$ cat config.mk
export PLATFORM = ihp-sg13g2
export DESIGN_NAME = vischain_collect
export DESIGN_NICKNAME = d
export VERILOG_FILES = /design/src/rtl/vischain_collect.sv
export SDC_FILE = /design/constraint.sdc
export NUM_CORES = 1
export LEC_CHECK = 0
export ABC_AREA = 1
export CORE_ASPECT_RATIO = 1.2
export CORE_MARGIN = 20
export CORE_UTILIZATION = 61
export CTS_CLUSTER_DIAMETER = 30
export CTS_CLUSTER_SIZE = 6
export DETAILED_ROUTE_END_ITERATION = 16
export DONT_BUFFER_PORTS = 1
export PLACE_DENSITY = 0.84
export SYNTH_ARGS = -nofsm -noshare
export SYNTH_HDL_FRONTEND = slang
export SYNTH_SLANG_ARGS = --single-unit
$ cat constraint.sdc
create_clock -name clock -period 1.26 [get_ports clock]
set_clock_uncertainty 0.05 [all_clocks]
set_input_delay 0.063 -clock clock [delete_from_list [all_inputs] [get_ports clock]]
set_output_delay 0.063 -clock clock [all_outputs]
set_load 0.02 [all_outputs]
$ cat src/rtl/vischain_collect.sv
// vischain_collect: tail sink of a correlator visibility chain.
// Collects the alternating re/im words into pairs and tags each pair with
// its unit index and end-of-frame. Pairs are queued in a small
// first-word-fall-through FIFO that feeds a valid/ready stream. When the
// FIFO is full a pair is dropped and the sticky overflow flag is raised;
// the chain is never stalled.
module vischain_collect #(
    parameter int LENGTH = 3,
    parameter int WIDTH  = 7,
    parameter int DEPTH  = 4,
    parameter int IBITS  = (LENGTH > 1) ? $clog2(LENGTH) : 1
) (
    input  logic                       clock,
    input  logic                       reset,
    input  logic                       valid_i,
    input  logic [WIDTH-1:0]           data_i,
    output logic                       m_tvalid,
    input  logic                       m_tready,
    output logic [2*WIDTH-1:0]         m_tdata,
    output logic [IBITS-1:0]           m_tuser,
    output logic                       m_tlast,
    output logic [$clog2(DEPTH):0]     level_o,
    output logic                       overflow_o
);

    localparam int PW = $clog2(DEPTH);
    localparam int LW = PW + 1;
    // FIFO entry layout: {tlast, tuser, im, re}
    localparam int EW = 2 * WIDTH + IBITS + 1;

    typedef enum logic {
        PH_RE = 1'b0,
        PH_IM = 1'b1
    } phase_t;

    phase_t             phase_q, phase_d;
    logic [IBITS-1:0]   index_q, index_d;
    logic [WIDTH-1:0]   re_hold_q, re_hold_d;
    logic [PW-1:0]      wr_ptr_q, wr_ptr_d;
    logic [PW-1:0]      rd_ptr_q, rd_ptr_d;
    logic [LW-1:0]      level_q, level_d;
    logic               overflow_q, overflow_d;
    logic [EW-1:0]      mem_q [DEPTH];

    logic               pair_done;
    logic               pop;
    logic               full;
    logic               push;
    logic               is_last;
    logic [EW-1:0]      entry_d;
    logic [EW-1:0]      head;

    // Word-phase FSM state register.
    always_ff @(posedge clock) begin
        if (reset) begin
            phase_q <= PH_RE;
        end else begin
            phase_q <= phase_d;
        end
    end

    // Word-phase FSM next state: re and im alternate, idle cycles hold.
    always_comb begin
        phase_d   = phase_q;
        pair_done = 1'b0;
        if (valid_i) begin
            case (phase_q)
                PH_RE: phase_d = PH_IM;
                PH_IM: begin
                    phase_d   = PH_RE;
                    pair_done = 1'b1;
                end
                default: phase_d = PH_RE;
            endcase
        end
    end

    // Pair assembly, index counter, FIFO bookkeeping and overflow detection.
    always_comb begin
        re_hold_d  = re_hold_q;
        index_d    = index_q;
        wr_ptr_d   = wr_ptr_q;
        rd_ptr_d   = rd_ptr_q;
        level_d    = level_q;
        overflow_d = overflow_q;

        is_last = (index_q == IBITS'(LENGTH - 1));
        entry_d = {is_last, index_q, data_i, re_hold_q};

        pop  = m_tvalid && m_tready;
        full = (level_q == LW'(DEPTH));
        // A full FIFO still accepts a pair when the head leaves this cycle.
        push = pair_done && (!full || pop);

        if (valid_i && (phase_q == PH_RE)) begin
            re_hold_d = data_i;
        end

        // The index advances on every completed pair, dropped or not.
        if (pair_done) begin
            index_d = is_last ? '0 : index_q + IBITS'(1);
        end

        if (pair_done && !push) begin
            overflow_d = 1'b1;
        end

        if (push) begin
            wr_ptr_d = wr_ptr_q + PW'(1);
        end
        if (pop) begin
            rd_ptr_d = rd_ptr_q + PW'(1);
        end

        case ({push, pop})
            2'b10:   level_d = level_q + LW'(1);
            2'b01:   level_d = level_q - LW'(1);
            default: level_d = level_q;
        endcase
    end

    // Control state: index, pointers, occupancy and sticky overflow.
    always_ff @(posedge clock) begin
        if (reset) begin
            index_q    <= '0;
            wr_ptr_q   <= '0;
            rd_ptr_q   <= '0;
            level_q    <= '0;
            overflow_q <= 1'b0;
        end else begin
            index_q    <= index_d;
            wr_ptr_q   <= wr_ptr_d;
            rd_ptr_q   <= rd_ptr_d;
            level_q    <= level_d;
            overflow_q <= overflow_d;
        end
    end

    // Data storage is left unreset; outputs are masked while the FIFO is empty.
    always_ff @(posedge clock) begin
        re_hold_q <= re_hold_d;
        if (push && !reset) begin
            mem_q[wr_ptr_q] <= entry_d;
        end
    end

    // Head of the FIFO drives the stream; zeros whenever nothing is queued.
    always_comb begin
        head       = mem_q[rd_ptr_q];
        m_tvalid   = (level_q != '0);
        m_tdata    = '0;
        m_tuser    = '0;
        m_tlast    = 1'b0;
        if (m_tvalid) begin
            m_tdata = head[2*WIDTH-1:0];
            m_tuser = head[2*WIDTH +: IBITS];
            m_tlast = head[EW-1];
        end
        level_o    = level_q;
        overflow_o = overflow_q;
    end

endmodule

# Word-level counts from Yosys, hierarchy flattened
# Memory sizes are Yosys's and may differ from the RTL's. A register that Yosys moved wholly into a read port is not among the register bits.
# Index checks and enable logic that the tools add are counted.
[totals] memories=1 ram_bits=68 ff_bits=18 in_bits=11 elab_cells=41 out_inout_bits=22
[mem_list] memory="mem_q" words=4 width=17 rd=1 rd_ports_with_merged_regs=1 write_ports=1 line="43" source="logic [EW-1:0] mem_q [DEPTH];"
[classes] bitwise=1 addsub=5 mux=12 reduce_logical=11 n_eq_ne=4
[op_table] cell="14-bit 2-to-1 mux" count=1
[op_table] cell="2-bit 2-to-1 mux" count=4
[op_table] cell="2-bit by 1-bit adder with 2-bit output, second input constant" count=3
[op_table] cell="3-bit one-hot mux with 2 select lines" count=1
[op_table] cell="1-bit logical AND" count=5
[op_table] cell="1-bit 2-to-1 mux" count=5
[op_table] cell="2-bit equality test, second input constant" count=2
[op_table] cell="3-bit by 1-bit adder with 3-bit output, second input constant" count=1
[op_table] cell="3-bit equality test, second input constant" count=1
[op_table] cell="1-bit zero test" count=3
[op_table] cell="3-bit nonzero test" count=1
[op_table] cell="3-bit by 1-bit subtractor with 3-bit output, second input constant" count=1
[op_table] cell="2-bit by 1-bit equality test with 1-bit output, second input constant" count=1
[op_table] cell="1-bit one-hot mux with 2 select lines" count=1
[op_table] cell="2-bit nonzero test" count=1
[op_table] cell="1-bit logical OR" count=1
[op_table] cell="1-bit NOT" count=1

# Logic depth before layout (Yosys ltp)
# Gate-level depths: netlist of run 1.
[logic_depth] ltp_word=7 ltp_mapped=9

# Worst setup path after synthesis of run 1
# No wires, ideal clock.
[synth_path] path_type="register -> register" start="register level_q[0] (netlist: level_o[0])" end="memory mem_q[3][10] in the netlist's numbering" required_ns=1.090 period_less_slack_ns=1.183 stages_incl_launch_ff=8 path_slack_ns=0.077 t_arrival_ns=1.013 path_buffers=1 cell_sequence="dfrbpq_1 nor2_2 a21oi_2 nand2_2 nor3_2 buf_8 nor2_1 a21oi_2"
[synth_between] elab_chain_len=7 elab_cells_between_ends=9 classes_between="1 x eq/ne; 2 x mux; 6 x reduce/logical"
[synth_lines] element="start: declaration" line="41" source="logic [LW-1:0] level_q, level_d;"
[synth_lines] element="start signal: assignment" line="134" source="level_q <= level_d;"
[synth_lines] element="3-bit equality test or 3-bit nonzero test (tied branches)" line="91, 150"
[synth_lines] element="1-bit zero test or 1-bit logical AND (tied branches)" line="93, 90"
[synth_lines] element="1-bit logical OR *" line="93" source="push = pair_done && (!full || pop);"
[synth_lines] element="1-bit logical AND *" line="93"
[synth_lines] element="1-bit logical AND *" line="142" source="if (push && !reset) begin"
[synth_lines] element="1-bit 2-to-1 mux *" line="142"
[synth_lines] element="1-bit 2-to-1 mux (not written as such) *" line="143" source="mem_q[wr_ptr_q] <= entry_d;"
[synth_lines] element="end: declaration" line="43"
# Mark *: on every way between the ends. The rest lies on a longest branch, timed or not.

# Final worst setup path of run 1
[layout_path] start="register phase_q" end="memory mem_q[2][5] in the netlist's numbering"
[layout_between] elab_chain_len=6
[layout_lines] element="start: declaration" line="36" source="phase_t phase_q, phase_d;"
[layout_lines] element="start signal: assignment" line="58" source="phase_q <= phase_d;"
[layout_lines] element="1-bit 2-to-1 mux" line="67" source="case (phase_q)"
[layout_lines] element="1-bit 2-to-1 mux" line="66" source="if (valid_i) begin"
[layout_lines] element="1-bit logical AND" line="93"
[layout_lines] element="1-bit logical AND" line="142"
[layout_lines] element="1-bit 2-to-1 mux" line="142"
[layout_lines] element="1-bit 2-to-1 mux (not written as such)" line="143"
# Every way passes these cells.

==> results.ini, run 1 <==
[finish]
post-route-util_pct=82.02
n_antenna_cell=0
nets=657
drive_above_1_share_pct=18.25
area_delta_synth_final_pct=29.15

[global_routing]
gr-usage-metal2_pct=24.66
gr-max-usage-layer=Metal2
metal3_usage_pct=11.53
grt_max_degree=17
grt_first_pass_wirelength_um=22540
grt_pass1_vias=3586
antenna_found_initial=0
grt-ovfl-total=0
grt_use_total_pct=8.745
grt_use_metal4_pct=0.4063

[route]
drt_iter0_drc=243
drt_pass1_iterations=4
routed-wl-metal3_um=5653
routed_wl_um=15340
drc_errors=0
num_vias=3833
wl_per_cell_um=23.52
metal4_length_um=1059
drt-metal2-wl_um=8592
ant_nets=0
viasPerCell=5.879

[power]
ir_drop_uv=6751
p_per_area_nw_per_um2=724.2
pwr-share-seq_pct=60.7
switching_share_pct=20.07
p_int_w=0.005635
comb_power_share_pct=15.3
clockPowerShare_pct=24.0
p_switching_w=0.001415
leakage_nw=210.6

[placement]
hpwl_um=10360
port_buffers=0
globalplace.congestion=0.4743
pre_cts_ws_ns=0.04433

[sta]
worst_pin_slew_ns=0.2232
finalCritPeriodShare_pct=98.71
drv_fanout=1
slew_headroom_pct=91.10
hold_slack_ns=0.05503
period_minus_slack_ns=1.244
grt_setup_unrepaired=true
max_freq_mhz=804.0
setup_ws_ns=0.01620
finalHoldViolCount=0
finalMaxSlewViolations=0
setup_viol=0

[floorplanning]
start_util_pct=63.51
n_tap_cell=0
fp.dieW_um=141.5
num_rows=31
die_height_um=161.8
dieArea_um2=22880
io_pins=33
core_area_um2=11870

[critical_path]
r2r-start=phase_q
cp.required_ns=1.41
criticalPathCategory=register to register
crit_arrival_ns=1.40
crit_fanout=8
r2r_slack_ns=0.02
endpoint_kind=register
critPathLaunchType=register
setup.worst_path.start=phase_q

[min_path]
hold_class=primary input to register
min-delay-start=m_tready

[logic_synthesis]
ys_warn_count=1
ys_ff_latch=88
yosysUniqueCellTypes=21
postSynthCellCount=468
synth_area_um2=7537
yosysSeqAreaShare_pct=57.20
avgSynthCellArea_um2=16.10

[clock_network]
ctsRootBufferMaster=buf_4
clk_latency_ns=0.34
clockBufferDepth=2
cts_made_buffers=17
htree_levels=4
cts.reportedPaths.clkPinSlew_ns=0.04
cts_sinks=88
cts_tree=built

[flow_run]
cap_violations=0

[run_status]
status=complete, but fails checks
failed_checks=fanout limit

==> cells in the mapped netlist <==
| master | count | area [µm²] |
|---|---|---|
| buf_8 | 3 | 70.76 |
| nand4_1 | 2 | 21.77 |
| a21oi_1 | 42 | 381.0 |
| dfrbpq_1 | 88 | 4311 |
| nand2b_1 | 35 | 317.5 |
| a21o_1 | 1 | 12.70 |
| nand2_1 | 71 | 515.3 |
| nor3_1 | 7 | 63.50 |
| nand3_1 | 22 | 199.6 |
| buf_1 | 24 | 174.2 |
| inv_1 | 46 | 250.4 |
| nor2_2 | 5 | 54.43 |
| o21ai_1 | 77 | 698.5 |
| nor3_2 | 1 | 16.33 |
| tiehi | 1 | 7.258 |
| nor2_1 | 22 | 159.7 |
| xnor2_1 | 2 | 29.03 |
| nand2b_2 | 1 | 14.52 |
| nand2_2 | 3 | 32.66 |
| nor2b_1 | 2 | 18.14 |
| a21oi_2 | 13 | 188.7 |
==> kinds of logic after synthesis <==
family	count (synthesis)	share of synthesized area, %
other cells	1	0.09629
compound gates	133	17.00
simple gates	171	18.75
buf+inv	73	6.572
xor+xnor	2	0.3852
flops	88	57.20
==> layout by cell type, fill, tap and decap left out, types with 13 or more instances in the layout <==
cell type,synthesis,final
a21oi_1,42,25
a21oi_2,13,30
buf_1,24,33
buf_2,0,20
buf_4,0,18
buf_8,3,32
dfrbpq_1,88,85
dlygate4sd3_1,0,13
inv_1,46,49
nand2_1,71,70
nand2b_1,35,35
nand3_1,22,22
nor2_1,22,22
o21ai_1,77,77
tiehi,1,88
==> path summary, 6_finish.rpt <==
kind | to | cells after the start
worst max-delay path | mem_q[2][5] | 6
worst min-delay path | wr_ptr_q[0] | 5
worst max register to register | mem_q[2][5] | 6
worst min register to register | mem_q[1][15] | 2
==> cell type report <==
| cell class | instances | area, µm² |
|---|---|---|
| Sequential cell | 88 | 4316 |
| Multi-Input combinational cell | 306 | 2820 |
| Fill cell | 433 | 2134 |
| Timing Repair Buffer | 99 | 1257 |
| Tie cell | 88 | 638.7 |
| Clock buffer | 17 | 391.9 |
| Inverter | 46 | 266.7 |
| Clock inverter | 8 | 43.55 |
==> power groups by stage <==
stage	registers [W]	clock network [W]	logic, W
after floorplan	0.00428	0	0.000552
after global placement	0.00430	0	0.000779
after detailed placement	0.00431	0	0.000814
after CTS	0.00427	0.00171	0.000931
after global routing	0.00429	0.00183	0.00117
final	0.00428	0.00169	0.00108
==> state kept, by name (all words and copies together), names as in the netlist, named ones only <==
name and count:
mem_q 68, level_o 3, rd_ptr_q 2, re_hold_q 7, index_q 2, phase_q 1, overflow_o 1, wr_ptr_q 2
==> per-stage QoR <==
step | setup TNS [ns] | instances | area [µm²] | power (W)
6_report | 0 | 652 | 9734 | 0.007050
5_1_grt | -1.496 | 652 | 9734 | 0.007292
4_1_cts | -0.003412 | 637 | 9375 | 0.006914
3_5_place_dp | 0 | 599 | 8575 | 0.005124
3_3_place_gp | 0 | 599 | 8575 | 0.005077
2_1_floorplan | 0 | 555 | 8168 | 0.004835
==> per-layer routing <==
metal / share of wire, % / up-vias
Metal5: 0.21 / -
Metal3: 37 / 176
Metal4: 6.9 / 5
Metal2: 56 / 1776
Metal1: - / 1876
==> critical path, stage by stage (launching register included) <==
cell and delay, ns:
dfrbpq_1 0.21, nand2_2 0.08, a21oi_2 0.11, nand4_1 0.23, buf_4 0.16, buf_1 0.14, o21ai_1 0.11
==> timing repair <==
action	4_1_cts	5_1_grt
pin swaps	4	23
gates cloned	0	0
endpoints found under the hold margin	58	0
setup endpoints to repair	17	54
resized for setup	37	39
setup buffers	0	13
hold buffers	13	0
No activity file was read; power rests on OpenSTA's default activity.
==> inputs of run 2 (changes only) <==
--- a/config.mk
+++ b/config.mk
@@ -14,6 +14,7 @@
 export DETAILED_ROUTE_END_ITERATION = 16
 export DONT_BUFFER_PORTS = 1
 export PLACE_DENSITY = 0.84
+export SETUP_SLACK_MARGIN = 0.4
 export SYNTH_ARGS = -nofsm -noshare
 export SYNTH_HDL_FRONTEND = slang
 export SYNTH_SLANG_ARGS = --single-unit
==> run 2 against run 1 <==
The run ends with fanout limit, setup timing unresolved. Via count up 21%. Non-clock buffer count rose by 26. Clock power is 11% higher. Critical path type is now register to output port. Highest routed layer unchanged. Largest power group unchanged. Setup slack lost 0.099 ns. Power increased by 7.2%. Hold slack got worse by 0.0010 ns.
==> results.ini, run 2 (same netlist as run 1, synthesis figures left out) <==
[sta]
finalMaxSlewViolations=0  ; unchanged
grt_setup_unrepaired=true
period_minus_slack_ns=1.342  ; +0.09853 ns
finalHoldViolCount=0  ; unchanged
finalCritPeriodShare_pct=106.5  ; +7.8 points
slew_headroom_pct=89.67  ; -1.4 points
worst_pin_slew_ns=0.2591  ; +0.03582 ns
max_freq_mhz=745.0  ; -7.3%
setup_ws_ns=-0.08232  ; -0.09853 ns
drv_fanout=1  ; unchanged
hold_slack_ns=0.05399  ; -0.001043 ns
setup_viol=33  ; +33

[power]
clockPowerShare_pct=24.8  ; +0.8 points
p_per_area_nw_per_um2=680.9  ; -6.0%
ir_drop_uv=9562  ; +42%
comb_power_share_pct=18.1  ; +2.8 points
leakage_nw=182.7  ; -13%
switching_share_pct=23.00  ; +2.9 points
pwr-share-seq_pct=57.1  ; -3.6 points
p_switching_w=0.001739  ; +23%
p_int_w=0.005820  ; +3.3%

[floorplanning]
io_pins=33  ; unchanged
n_tap_cell=0  ; unchanged
die_height_um=161.8  ; unchanged
start_util_pct=63.51  ; unchanged
fp.dieW_um=141.5  ; unchanged
core_area_um2=11870  ; unchanged
num_rows=31  ; unchanged
dieArea_um2=22880  ; unchanged

[global_routing]
antenna_found_initial=0  ; unchanged
grt-ovfl-total=0  ; unchanged
grt_pass1_vias=3906  ; +8.9%
grt_first_pass_wirelength_um=28500  ; +26%
grt_max_degree=17  ; unchanged
grt_use_total_pct=11.39  ; +2.6 points

[critical_path]
cp_slowest_cell=dfrbpq_2
r2r-start=level_o[2]
crit_arrival_ns=1.23  ; -0.17 ns
cp.required_ns=1.15  ; -0.26 ns
r2r_cells=12  ; +6
criticalPathCategory=register to output port
critPathMaxStageDelay_ns=0.22  ; about the same
r2r_slack_ns=-0.05  ; -0.07 ns
rr_endpoint=overflow_o
endpoint=m_tdata[2]
path_cells=inv_4, buf_8, buf_2, nand2b_1, nand3_1, a21oi_2, buf_8
path_depth=7  ; +1
critPathTopFamily=buffers and inverters
endpoint_kind=output port
cpMostUsedCell=buf_8
critPathLaunchType=register
crit_fanout=7  ; -1
cp.buffers_inverters=4  ; +2

[min_path]
min-delay-start=reset
hold_class=primary input to register

[route]
drc_errors=0  ; unchanged
wl_per_cell_um=34.33  ; +46%
viasPerCell=6.766  ; +15%
routed_wl_um=23510  ; +53%
drt_pass1_iterations=5  ; +1
num_vias=4635  ; +21%
ant_nets=0  ; unchanged
drt_iter0_drc=488  ; +100%

[finish]
largest_reg_flops=68  ; unchanged
area_delta_synth_final_pct=47.28
nets=683  ; +4.0%
n_antenna_cell=0  ; unchanged
regMostFlops=mem_q
final_cell_mix=tiehi, dfrbpq_1, o21ai_1
mostFrequentLayoutCell=tiehi
finalNonFillerCells=685  ; +5.1%
drive_above_1_share_pct=30.22  ; +12 points
nFillCells=219  ; -49%

[flow_run]
cap_violations=0  ; unchanged

[placement]
port_buffers=0  ; unchanged
dp_cells=588  ; -1.8%
hpwl_um=9844  ; -5.0%
globalplace.congestion=0.5152  ; +8.6%

[clock_network]
clk_latency_ns=0.35  ; about the same
cts_made_buffers=17  ; unchanged
cts_sinks=88  ; unchanged
ctsRootBufferMaster=buf_4
htree_levels=4  ; unchanged
cts_tree=built
clockBufferDepth=2  ; unchanged
cts.reportedPaths.clkPinSlew_ns=0.04  ; about the same

[run_status]
failed_checks=fanout limit, setup timing
status=complete, but fails checks

==> run 2: cell types whose count changed in the layout (fill, tap and decap cells not counted), moves of 5 or more <==
cell,before,now
nand2_2,4,27
nor3_1,7,2
a21oi_1,25,17
buf_8,32,42
buf_16,0,20
nor3_2,1,6
a21oi_2,30,38
nor2_1,22,8
nor2_2,5,19
buf_1,33,39
nand2_1,70,47
==> run 2: worst min-delay path by stage <==
stage | depth (start not counted) | slack [ns] | end
CTS | 5 | 0.01 | mem_q[1][7]
global placement | 1 | 0.07 | level_o[1]
detailed placement | 1 | 0.08 | level_o[1]
floorplan | 2 | 0.13 | phase_q
finish | 5 | 0.05 | mem_q[1][9]
global route | 5 | 0.05 | mem_q[1][9]
==> run 2: cell type report <==
| cell class | instances | area [µm²] | area share, % |
|---|---|---|---|
| multi-input combinational | 306 | 3043 | 27.41 |
| clock inverter | 8 | 43.55 | 0.3923 |
| tie | 88 | 638.7 | 5.754 |
| inverter | 46 | 283.0 | 2.550 |
| sequential | 88 | 4322 | 38.93 |
| clock buffer | 24 | 442.7 | 3.988 |
| timing repair buffer | 125 | 2328 | 20.97 |
==> run 2: what timing repair did <==
action	in CTS	in global routing
pin swaps	17	27
endpoints found under the hold margin	52	0
hold buffers	10	0
setup endpoints to repair	97	105
gates resized for setup	131	87
setup buffers	39	14
gates cloned	0	0
==> run 2: power by group through the flow <==
| stage | clock network [W] | registers [W] | logic (W) |
|---|---|---|---|
| 3_5_place_dp | 0 | 0.00431 | 0.000803 |
| 2_1_floorplan | 0 | 0.00429 | 0.000560 |
| 6_report | 0.00187 | 0.00432 | 0.00137 |
| 3_3_place_gp | 0 | 0.00430 | 0.000776 |
| 4_1_cts | 0.00178 | 0.00427 | 0.00102 |
| 5_1_grt | 0.00198 | 0.00433 | 0.00145 |
==> run 2: through the flow <==
| stage | cell area [µm²] | util, % | setup TNS, ns | total power [W] | setup WS (ns) |
|---|---|---|---|---|---|
| 3_5_place_dp | 8529 | 71.87 | 0 | 0.005111 | 0.005155 |
| 6_report | 11100 | 93.53 | -0.6830 | 0.007559 | -0.08232 |
| 5_1_grt | 11100 | 93.53 | -2.612 | 0.007757 | -0.1395 |
| 2_1_floorplan | 8286 | - | 0 | 0.004845 | 0.1270 |
| 4_1_cts | 10340 | 87.11 | 0 | 0.007080 | 0.04018 |
| 3_3_place_gp | 8529 | 71.87 | 0 | 0.005075 | 0.06075 |
==> run 2: tightest hold or removal path: stages <==
cell and delay (ns):
nor2_1 0.05, nand2_2 0.07, buf_8 0.11, buf_16 0.08
o21ai_1 0.05
==> run 2: per-layer routing <==
metal	wire [µm]	GRT usage [%]
Metal2	11380	32.34
Metal3	8168	14.06
Metal4	3922	1.564
Metal5	46	0
==> inputs of run 3 (changes only) <==
==> constraint.sdc (replaced) <==
create_clock -name clock -period 1.3 [get_ports clock]
set_clock_uncertainty 0.05 [all_clocks]
set_input_delay 0.065 -clock clock [delete_from_list [all_inputs] [get_ports clock]]
set_output_delay 0.065 -clock clock [all_outputs]
set_load 0.02 [all_outputs]
==> run 3 against run 2 <==
The run still ends with fanout limit, setup timing unresolved. Largest cell class unchanged. Die area unchanged. Highest routed layer unchanged. Register-to-register slack is essentially flat. Clock power about the same. Via count up 5.2%. Combinational power grew 18%.
==> results.ini, run 3 (same netlist as run 1, synthesis figures left out) <==
[run_status]
status=complete, but fails checks
failed_checks=fanout limit, setup timing

[sta]
setup_ws_ns=-0.1136  ; -0.03130 ns
grt_setup_unrepaired=true
finalHoldViolCount=0  ; unchanged
setup_viol=34  ; +3.0%
period_minus_slack_ns=1.414
hold_slack_ns=0.1715  ; +0.1175 ns
max_freq_mhz=707.4
finalMaxSlewViolations=0  ; unchanged
slew_headroom_pct=91.68  ; +2.0 points
drv_fanout=1  ; unchanged
worst_pin_slew_ns=0.2086  ; -0.05049 ns
finalCritPeriodShare_pct=108.7

[critical_path]
endpoint_kind=output port
r2r_slack_ns=-0.06  ; about the same
cp.required_ns=1.19  ; +0.04 ns
r2r_cells=9  ; -3
criticalPathCategory=register to output port
critPathLaunchType=register
crit_fanout=6  ; -1
crit_arrival_ns=1.30  ; +0.07 ns
r2r-start=level_o[1]
cp_slowest_cell=dfrbpq_2
cpMostUsedCell=buf_8
critPathMaxStageDelay_ns=0.25  ; +0.03 ns
rr_endpoint=mem_q[2][7]
path_cells=inv_8, buf_8, buf_16, nand2b_1, nand3_1, a21oi_2, buf_8

[clock_network]
cts_made_buffers=17  ; unchanged
cts_sinks=88  ; unchanged
ctsRootBufferMaster=buf_4
clk_latency_ns=0.35  ; about the same
clockBufferDepth=2  ; unchanged
cts.reportedPaths.clkPinSlew_ns=0.04  ; about the same
cts_tree=built
htree_levels=4  ; unchanged

[finish]
post-route-util_pct=95.80  ; +2.3 points
area_delta_synth_final_pct=50.84
n_antenna_cell=0  ; unchanged
mostFrequentLayoutCell=tiehi
nets=691  ; +1.2%
drive_above_1_share_pct=31.60  ; +1.4 points
finalNonFillerCells=693  ; +1.2%
final_cell_mix=tiehi, dfrbpq_1, o21ai_1
largest_reg_flops=68  ; unchanged
regMostFlops=mem_q

[route]
drt_pass1_iterations=5  ; unchanged
drt-metal2-wl_um=11820  ; +3.9%
num_vias=4874  ; +5.2%
routed_wl_um=25670  ; +9.2%
drt_iter0_drc=674  ; +38%
ant_nets=0  ; unchanged
drc_errors=0  ; unchanged
wl_per_cell_um=37.04  ; +7.9%
metal4_length_um=4924  ; +26%
viasPerCell=7.033  ; +3.9%
routed-wl-metal3_um=8892  ; +8.9%

[placement]
hpwl_um=10300  ; +4.7%
dp_cells=592  ; +0.68%
port_buffers=0  ; unchanged
globalplace.congestion=0.4992  ; -3.1%

[global_routing]
grt_use_total_pct=12.40  ; +1.0 points
grt_pass1_vias=4100  ; +5.0%
gr-max-usage-layer=Metal2
grt_use_metal4_pct=0.9143  ; -0.65 points
grt_first_pass_wirelength_um=30830  ; +8.2%
metal3_usage_pct=15.21  ; +1.2 points
grt_max_degree=17  ; unchanged
antenna_found_initial=0  ; unchanged
grt-ovfl-total=0  ; unchanged
gr-usage-metal2_pct=36.10  ; +3.8 points

[floorplanning]
num_rows=31  ; unchanged
io_pins=33  ; unchanged
start_util_pct=63.51  ; unchanged
n_tap_cell=0  ; unchanged
dieArea_um2=22880  ; unchanged
core_area_um2=11870  ; unchanged
die_height_um=161.8  ; unchanged
fp.dieW_um=141.5  ; unchanged

[power]
total_power_w=0.007647  ; +1.2%
ir_drop_uv=6826  ; -29%
leakage_nw=176.6  ; -3.4%
p_per_area_nw_per_um2=672.6  ; -1.2%

[flow_run]
cap_violations=0  ; unchanged

[min_path]
min_to=wr_ptr_q[0]
min-delay-start=m_tready
hold_class=primary input to register
min_delay_path_depth=6  ; +1

[run 3: changes by cell type in the layout (fill, tap and decap cells not counted), sizes merged]
cell | previous run | this run
buf | 139 | 147
[run 3: area by class of cell]
class / instances / area [µm²]
sequential: 88 / 4322
inverter: 46 / 286.7
timing repair buffer: 133 / 2556
clock buffer: 24 / 442.7
clock inverter: 8 / 43.55
fill: 177 / 499.0
tie: 88 / 638.7
multi-input combinational: 306 / 3079
[run 3: worst max-delay path, delay by kind of cell (launching register included)]
| kind | cells | cell delay, ns |
|---|---|---|
| AOI/OAI and AO/OA | 1 | 0.15 |
| buffers and inverters | 4 | 0.32 |
| DFF | 1 | 0.25 |
| and+or+nand+nor | 2 | 0.23 |
[run 3: where the power goes]
part	internal [W]	total, W	switching [W]
clock	0.00101	0.00184	0.000832
sequential	0.00405	0.00420	0.000152
combinational	0.000773	0.00161	0.000835
total	0.00583	0.00765	0.00182
[run 3: through the flow]
stage / setup slack [ns] / TNS, ns / instance area [µm²]
floorplan: 0.1670 / 0 / 8286
CTS: 0.06598 / 0 / 10580
global route: -0.1845 / -3.704 / 11370
detailed placement: 0.006861 / 0 / 8482
global placement: 0.08526 / 0 / 8482
finish: -0.1136 / -0.8674 / 11370
[run 3: metal layers]
layer | vias up | part of all wire [%]
Metal5 | - | 0.12
Metal4 | 8 | 19
Metal3 | 589 | 35
Metal2 | 2316 | 46
Metal1 | 1961 | -
[run 3: how the worst max path moves through the flow]
stage | start | end | slack [ns] | depth (start not counted)
2_1_floorplan | level_o[2] | mem_q[3][10] | 0.17 | 8
3_5_place_dp | phase_q | mem_q[3][13] | 0.007 | 7
3_3_place_gp | level_o[2] | mem_q[3][13] | 0.09 | 8
4_1_cts | register | m_tdata[12] | 0.07 | 7
6_report | register | m_tdata[3] | -0.11 | 7
5_1_grt | register | m_tdata[3] | -0.18 | 7
[run 3: repair_timing]
| action | in CTS | in global routing |
|---|---|---|
| setup endpoints to repair | 97 | 99 |
| endpoints found under the hold margin | 53 | 0 |
| cloned | 0 | 0 |
| pin swaps | 18 | 28 |
| setup buffers | 40 | 17 |
| hold buffers | 10 | 0 |
| gates resized for setup | 178 | 80 |
